===== src/rtl/apb_cmd_initiator.sv =====
// APB3 initiator: turns one command-stream beat into one SETUP/ACCESS transfer
// and returns read data, slave error and timeout status on a response stream.
module apb_cmd_initiator #(
  parameter int ADDR_WIDTH     = 8,
  parameter int DATA_WIDTH     = 32,
  parameter int TIMEOUT_CYCLES = 255
) (
  input  logic                  PCLK,
  input  logic                  PRESET,
  input  logic                  cmd_valid,
  output logic                  cmd_ready,
  input  logic                  cmd_write,
  input  logic [ADDR_WIDTH-1:0] cmd_addr,
  input  logic [DATA_WIDTH-1:0] cmd_wdata,
  output logic                  rsp_valid,
  input  logic                  rsp_ready,
  output logic [DATA_WIDTH-1:0] rsp_rdata,
  output logic                  rsp_err,
  output logic                  rsp_timeout,
  output logic                  PSEL,
  output logic                  PENABLE,
  output logic                  PWRITE,
  output logic [ADDR_WIDTH-1:0] PADDR,
  output logic [DATA_WIDTH-1:0] PWDATA,
  input  logic [DATA_WIDTH-1:0] PRDATA,
  input  logic                  PREADY,
  input  logic                  PSLVERR
);

  localparam int CNT_W = (TIMEOUT_CYCLES == 0) ? 1 : $clog2(TIMEOUT_CYCLES + 1);
  localparam logic [CNT_W:0] LIMIT = (CNT_W + 1)'(TIMEOUT_CYCLES);

  typedef enum logic [1:0] {IDLE, SETUP, ACCESS, RESP} state_t;

  state_t                state_q;
  logic                  psel_q;
  logic                  penable_q;
  logic                  pwrite_q;
  logic [ADDR_WIDTH-1:0] paddr_q;
  logic [DATA_WIDTH-1:0] pwdata_q;
  logic                  rsp_valid_q;
  logic                  rsp_err_q;
  logic                  rsp_timeout_q;
  logic [DATA_WIDTH-1:0] rsp_rdata_q;
  logic [CNT_W-1:0]      cnt_q;
  logic                  timeout_hit;

  // Expiry is judged on the count this cycle would produce, so the limit
  // equals the number of ACCESS cycles spent before abort.
  assign timeout_hit = (TIMEOUT_CYCLES != 0) &&
                       (({1'b0, cnt_q} + (CNT_W + 1)'(1)) == LIMIT);

  assign cmd_ready   = (state_q == IDLE) & ~PRESET;
  assign PSEL        = psel_q;
  assign PENABLE     = penable_q;
  assign PWRITE      = pwrite_q;
  assign PADDR       = paddr_q;
  assign PWDATA      = pwdata_q;
  assign rsp_valid   = rsp_valid_q;
  assign rsp_err     = rsp_err_q;
  assign rsp_timeout = rsp_timeout_q;
  assign rsp_rdata   = rsp_rdata_q;

  always_ff @(posedge PCLK) begin
    if (PRESET) begin
      state_q       <= IDLE;
      psel_q        <= 1'b0;
      penable_q     <= 1'b0;
      pwrite_q      <= 1'b0;
      paddr_q       <= '0;
      pwdata_q      <= '0;
      rsp_valid_q   <= 1'b0;
      rsp_err_q     <= 1'b0;
      rsp_timeout_q <= 1'b0;
      rsp_rdata_q   <= '0;
      cnt_q         <= '0;
    end else begin
      case (state_q)
        IDLE: begin
          if (cmd_valid) begin
            paddr_q   <= cmd_addr;
            pwrite_q  <= cmd_write;
            pwdata_q  <= cmd_write ? cmd_wdata : '0;
            psel_q    <= 1'b1;
            penable_q <= 1'b0;
            cnt_q     <= '0;
            state_q   <= SETUP;
          end
        end
        SETUP: begin
          penable_q <= 1'b1;
          state_q   <= ACCESS;
        end
        ACCESS: begin
          if (PREADY) begin
            rsp_rdata_q   <= pwrite_q ? '0 : PRDATA;
            rsp_err_q     <= PSLVERR;
            rsp_timeout_q <= 1'b0;
            rsp_valid_q   <= 1'b1;
            psel_q        <= 1'b0;
            penable_q     <= 1'b0;
            state_q       <= RESP;
          end else if (timeout_hit) begin
            rsp_rdata_q   <= '0;
            rsp_err_q     <= 1'b0;
            rsp_timeout_q <= 1'b1;
            rsp_valid_q   <= 1'b1;
            psel_q        <= 1'b0;
            penable_q     <= 1'b0;
            state_q       <= RESP;
          end else if (TIMEOUT_CYCLES != 0) begin
            cnt_q <= cnt_q + CNT_W'(1);
          end
        end
        RESP: begin
          if (rsp_ready) begin
            rsp_valid_q <= 1'b0;
            state_q     <= IDLE;
          end
        end
        default: state_q <= IDLE;
      endcase
    end
  end

endmodule


===== config.mk =====
export PLATFORM = asap7
export DESIGN_NAME = apb_cmd_initiator
export DESIGN_NICKNAME = d
export VERILOG_FILES = /design/src/rtl/apb_cmd_initiator.sv
export SDC_FILE = /design/constraint.sdc
export NUM_CORES = 1
export LEC_CHECK = 0
export BUFFER_PORTS_ARGS = -buffer_cell BUFx2_ASAP7_75t_R
export CAP_MARGIN = 20
export CORE_MARGIN = 1
export CORE_UTILIZATION = 52
export CORNER = WC
export CTS_BUF_LIST = BUFx8_ASAP7_75t_R
export CTS_CLUSTER_DIAMETER = 5
export DETAILED_ROUTE_END_ITERATION = 10
export GPL_TIMING_DRIVEN = 0
export PLACE_DENSITY_LB_ADDON = 0.08
export SLEW_MARGIN = 20
export SYNTH_ARGS = -nofsm -noshare
export SYNTH_HDL_FRONTEND = slang
export SYNTH_SLANG_ARGS = --single-unit

===== constraint.sdc =====
# times in ps, capacitances in fF
create_clock -name PCLK -period 480 [get_ports PCLK]
set_input_delay 72 -clock PCLK [delete_from_list [all_inputs] [get_ports PCLK]]
set_output_delay 72 -clock PCLK [all_outputs]
set_load 1 [all_outputs]

* Yosys cells after proc, flatten, opt, wreduce, memory -nomap -nowiden
Index checks and enable logic that the tools add are counted.
W data, S select, Z words.
** Cells by class
- Eq/ne operators :: 9
- Add/subtract/negate cells :: 2
- Multiplexer cells :: 25
- Reductions and logical operators :: 12
- Bitwise gates (word level) :: 2
** Operators by type and width (count)
- $mux W32 :: 4
- $mux W8 :: 3
- $pmux W8 S2 :: 1
- $reduce_and A3 Y1 :: 4
- $add A8 B1 Y9 const B :: 1
- $eq A9 B8 Y1 const B :: 1
- $mux W1 :: 9
- $add A8 B1 Y8 const B :: 1
- $mux W2 :: 4
- $ne A2 B2 Y1 const B :: 4
- $pmux W2 S4 :: 1
- $reduce_bool A2 Y1 :: 3
- $eq A2 B2 Y1 const B :: 2
- $pmux W1 S2 :: 2
- $reduce_and A2 Y1 :: 2
- $reduce_and A4 Y1 :: 1
- $ne A3 B3 Y1 const B :: 1
- $pmux W1 S3 :: 1
- $reduce_bool A3 Y1 :: 1
- $eq A2 B1 Y1 const B :: 1
- $logic_not A2 Y1 :: 1
- $and A1 B1 Y1 :: 1
- $not A1 Y1 :: 1
** Storage, ports and cells
- Input bits :: 79
- Word-level logic and storage cells :: 61
- Register bits :: 88
- Output and inout bits :: 79

* Longest topological paths before layout
- Depth after elaboration :: 5
- Depth in mapped cells :: 8
- Depth with buffers taken out :: 5

* Least setup slack after synthesis
No wires, ideal clock.
- Path kind :: reg-to-reg
- From :: reg cnt_q[4]
- To :: reg rsp_rdata_q[11], in the netlist rsp_rdata[11]
- Data arrival time :: 415.7 ps
- Setup time :: 8.2 ps
- Required time :: 471.8 ps
- Path slack :: 56.1 ps
- Cell stages (with the launch flop) :: 8
- Period minus slack after synthesis :: 423.9 ps
- Buffers on the path :: 3
- Cells stage by stage :: DFFHQNx1 -> OR3x1 -> OR5x1 -> AO21x1 -> BUFx6f -> BUFx6f -> AO32x1 -> BUFx3
** On the way
- Cells in the longest elaborated chain, start to end :: 4
** Ends and longest elaborated chain
- from (decl) :: RTL line 45 : logic [CNT_W-1:0] cnt_q;
- from (signal assigned) :: RTL line 112 : cnt_q <= cnt_q + CNT_W'(1);
- $add A8 B1 Y9 :: RTL line 51 : (({1'b0, cnt_q} + (CNT_W + 1)'(1)) == LIMIT);
- $eq A9 B8 Y1 :: RTL line 51
- $reduce_bool A2 Y1 (no source line)
- $reduce_and A2 Y1 (no source line)
- to (signal assigned) :: RTL line 96 : rsp_rdata_q <= pwrite_q ? '0 : PRDATA;
- to (decl) :: RTL line 44 : logic [DATA_WIDTH-1:0] rsp_rdata_q;
Every way passes these cells.
A chain may end at the register's enable or synchronous reset.

* Worst setup path in the final report
- From :: reg cnt_q[4]
- To :: reg rsp_rdata_q[14], in the netlist rsp_rdata[14]
The elaborated chain is that of the path after synthesis.

==> flow_summary_export.csv <==
group,metric,value,unit
run,drv_cap,0,
status,status,"finished clean",
clock_tree,cts_resized,0,
clock_tree,cts.sinks,88,
clock_tree,cts_buffers,9,
place,pre_cts_slack,17.3,ps
synthesis,yosysSeqAreaShare,48.4,%
routing,wl_per_cell,1.71,um
pwr,leakagePower,963,nW
finish,fin_util,68.4,%
synthesis,synthTopCellsByCount,"INVx1, DFFHQNx1, BUFx2, AO32x1, BUFx3",
floorplan,die_h,12.1,um
finish,antenna_cells,0,
synthesis,yosysMostFrequentCell,"INVx1",
sta,slew_viol_final,0,
finish,nNetsFinal,672,
pwr,vdd_drop_max,2.32,mV
setup_path,rr_worst_depth,7,
clock_tree,clockRootBuffer,"BUFx8",
place,hpwl,885,um
sta,worst_pin_slew,95.9,ps
sta,hold_viol,0,
floorplan,initial_core_util,52.9,%
sta,fin_crit_sh,93.5,%
sta,fin_skew,4.03,ps
clock_tree,cts_tree,"done",
synthesis,synth_cells,425,
floorplan,ioPinCount,158,
routing,dr.pass1.iters,4,
setup_path,startpoint_type,"flop",
clock_tree,htreeDepth,3,
global_route,grt_pass1_wl,1820,um
finish,fillCellCount,602,
routing,ant_nets,0,
floorplan,die-area,146,sq um
synthesis,syn_area,53.1,sq um
pwr,finalPower,0.356,mW
synthesis,yosys-top-cells-area,"DFFHQNx1, AO32x1, BUFx2, INVx1, BUFx3",
place,io_buffers,157,
global_route,grtUsageTotal,9.54,%
setup_path,cp.arrival,522,ps
routing,drt-initial-drc-count,97,
global_route,first_global_vias,4046,
clock_tree,clkTransAtPathRegs,24,ps
synthesis,synth.distinct_cells,23,
place,gp_congestion,0.523,
clock_tree,clkLatencyLatePin,76,ps
clock_tree,cts-root-to-sink-buffers,2,
sta,layout_setup_ws,31.2,ps
routing,wirelength,1140,um
floorplan,rows,37,
sta,hold-worst-slack,36.7,ps
clock_tree,hold_buffers,0,
synthesis,postSynthAreaPerCell,0.125,sq um
setup_path,path_class,"flop to flop",
synthesis,async_flop_share,0,%
sta,maxSlewHeadroom,70.0,%
synthesis,synth_seq_cells,88,
floorplan,core,100,sq um
worst_hold_path,hp-class,"input pin to flop",
synthesis,synth_top_area_share,48.4,%
sta,min_period,449,ps
synthesis,synth_nets,504,
finish,seqCellArea,25.7,sq um
sta,rsz0062_at_grt,"no",
setup_path,crit_fanout,10,
synthesis,synthFlopType,"DFFHQNx1",
worst_hold_path,hold_depth,2,
routing,drcViolationCount,0,
global_route,grt_max_degree,13,
synthesis,yosysTopAreaCell,"DFFHQNx1",
finish,drive_above_1_share,50.1,%
sta,fin_setup_tns,0,ps
setup_path,worst_setup_path_end_kind,"flop",
finish,multiInputGateArea,15.7,sq um
routing,vias,4125,
floorplan,die_w,12.1,um
setup_path,required,553,ps
synthesis,ys_warn_count,1,
global_route,gr-total-overflow,0,
sta,fmaxAchievable,2.23,GHz
pwr,p_per_area,5190,mW/mm^2
sta,setup_viol,0,
routing,vias_per_cell,6.17,
clock_tree,postCtsSetupBuffers,0,
finish,syn2layout_area_growth,29.3,%
report_power, final:
part | total [mW] | internal [mW] | switching, mW
clock | 0.110 | 0.0566 | 0.0536
sequential | 0.187 | 0.184 | 0.00307
combinational | 0.0585 | 0.0323 | 0.0255
total | 0.356 | 0.273 | 0.0822
routing by layer:
layer / global-route usage (%) / vias to the layer above / wire (um)
M3: 17.7 / 279 / 496
M2: 20.5 / 2055 / 441
M7: 0 / - / 0
M5: 5.31 / 0 / 85
M6: 0 / 0 / 0
M1: - / 1699 / -
M4: 3.73 / 92 / 119
worst paths after layout:
kind,end,start,slack (ps)
worst max-delay path,rsp_rdata[14]$_SDFFE_PP0P_,cnt_q[4]$_SDFFE_PP0P_,31
worst min-delay path,rsp_timeout$_SDFFE_PP0P_,PREADY,37
worst max register to register,rsp_rdata[14]$_SDFFE_PP0P_,cnt_q[4]$_SDFFE_PP0P_,31
worst min register to register,rsp_timeout$_SDFFE_PP0P_,rsp_timeout$_SDFFE_PP0P_,87
cell type report:
| class | count | area share, % |
|---|---|---|
| plain buffers | 100 | 11.3 |
| well taps | 74 | 3.15 |
| repair buffers | 157 | 16.7 |
| multi-input cells | 147 | 22.9 |
| clock buffers | 10 | 2.55 |
| inverters | 90 | 5.76 |
| clock inverters | 3 | 0.234 |
| flip-flops and latches | 88 | 37.4 |
sequential cells by signal (all words and copies together), names as in the netlist, 2 cells and up:
register and flops:
PWDATA 32, rsp_rdata 32, PADDR 8, cnt_q 8, state_q 2
layout by cell type (no fill, tap or decap), drive strengths merged:
cell,count
DFFHQN,88
OR3,8
OA21,1
AO221,1
INV,93
NOR2,7
OR2,10
OAI21,1
AND3,9
AND2,5
BUF,267
AO32,66
AOI221,1
OA211,12
AO21,8
NAND2,4
AOI21,5
XOR2,1
AND4,3
OR4,3
OR5,2
through the flow:
step           area [sq um]  cells
6_report               68.6    669
5_1_grt                68.6    669
4_1_cts                68.6    669
3_5_place_dp           66.7    656
2_1_floorplan          53.1    425
3_3_place_gp           66.7    656
critical path: stages, from the launching register on:
cell and delay, ps:
DFFHQNx1 108, OR3x1 54, OR5x1 89, AO21x1 47, BUFx6f 36, BUFx6f 34
AO32x1 48, BUFx3 27
cell families (layout without fill, tap and decap cells):
logic type      count (synthesis)  in the layout  synth area share, %
simple gates                   51             51                 8.68
xor+xnor                        1              1                0.302
buf+inv                       190            360                 22.0
flops                          88             88                 48.4
compound gates                 95             95                 20.6
Power figures use the tool's default switching activity.
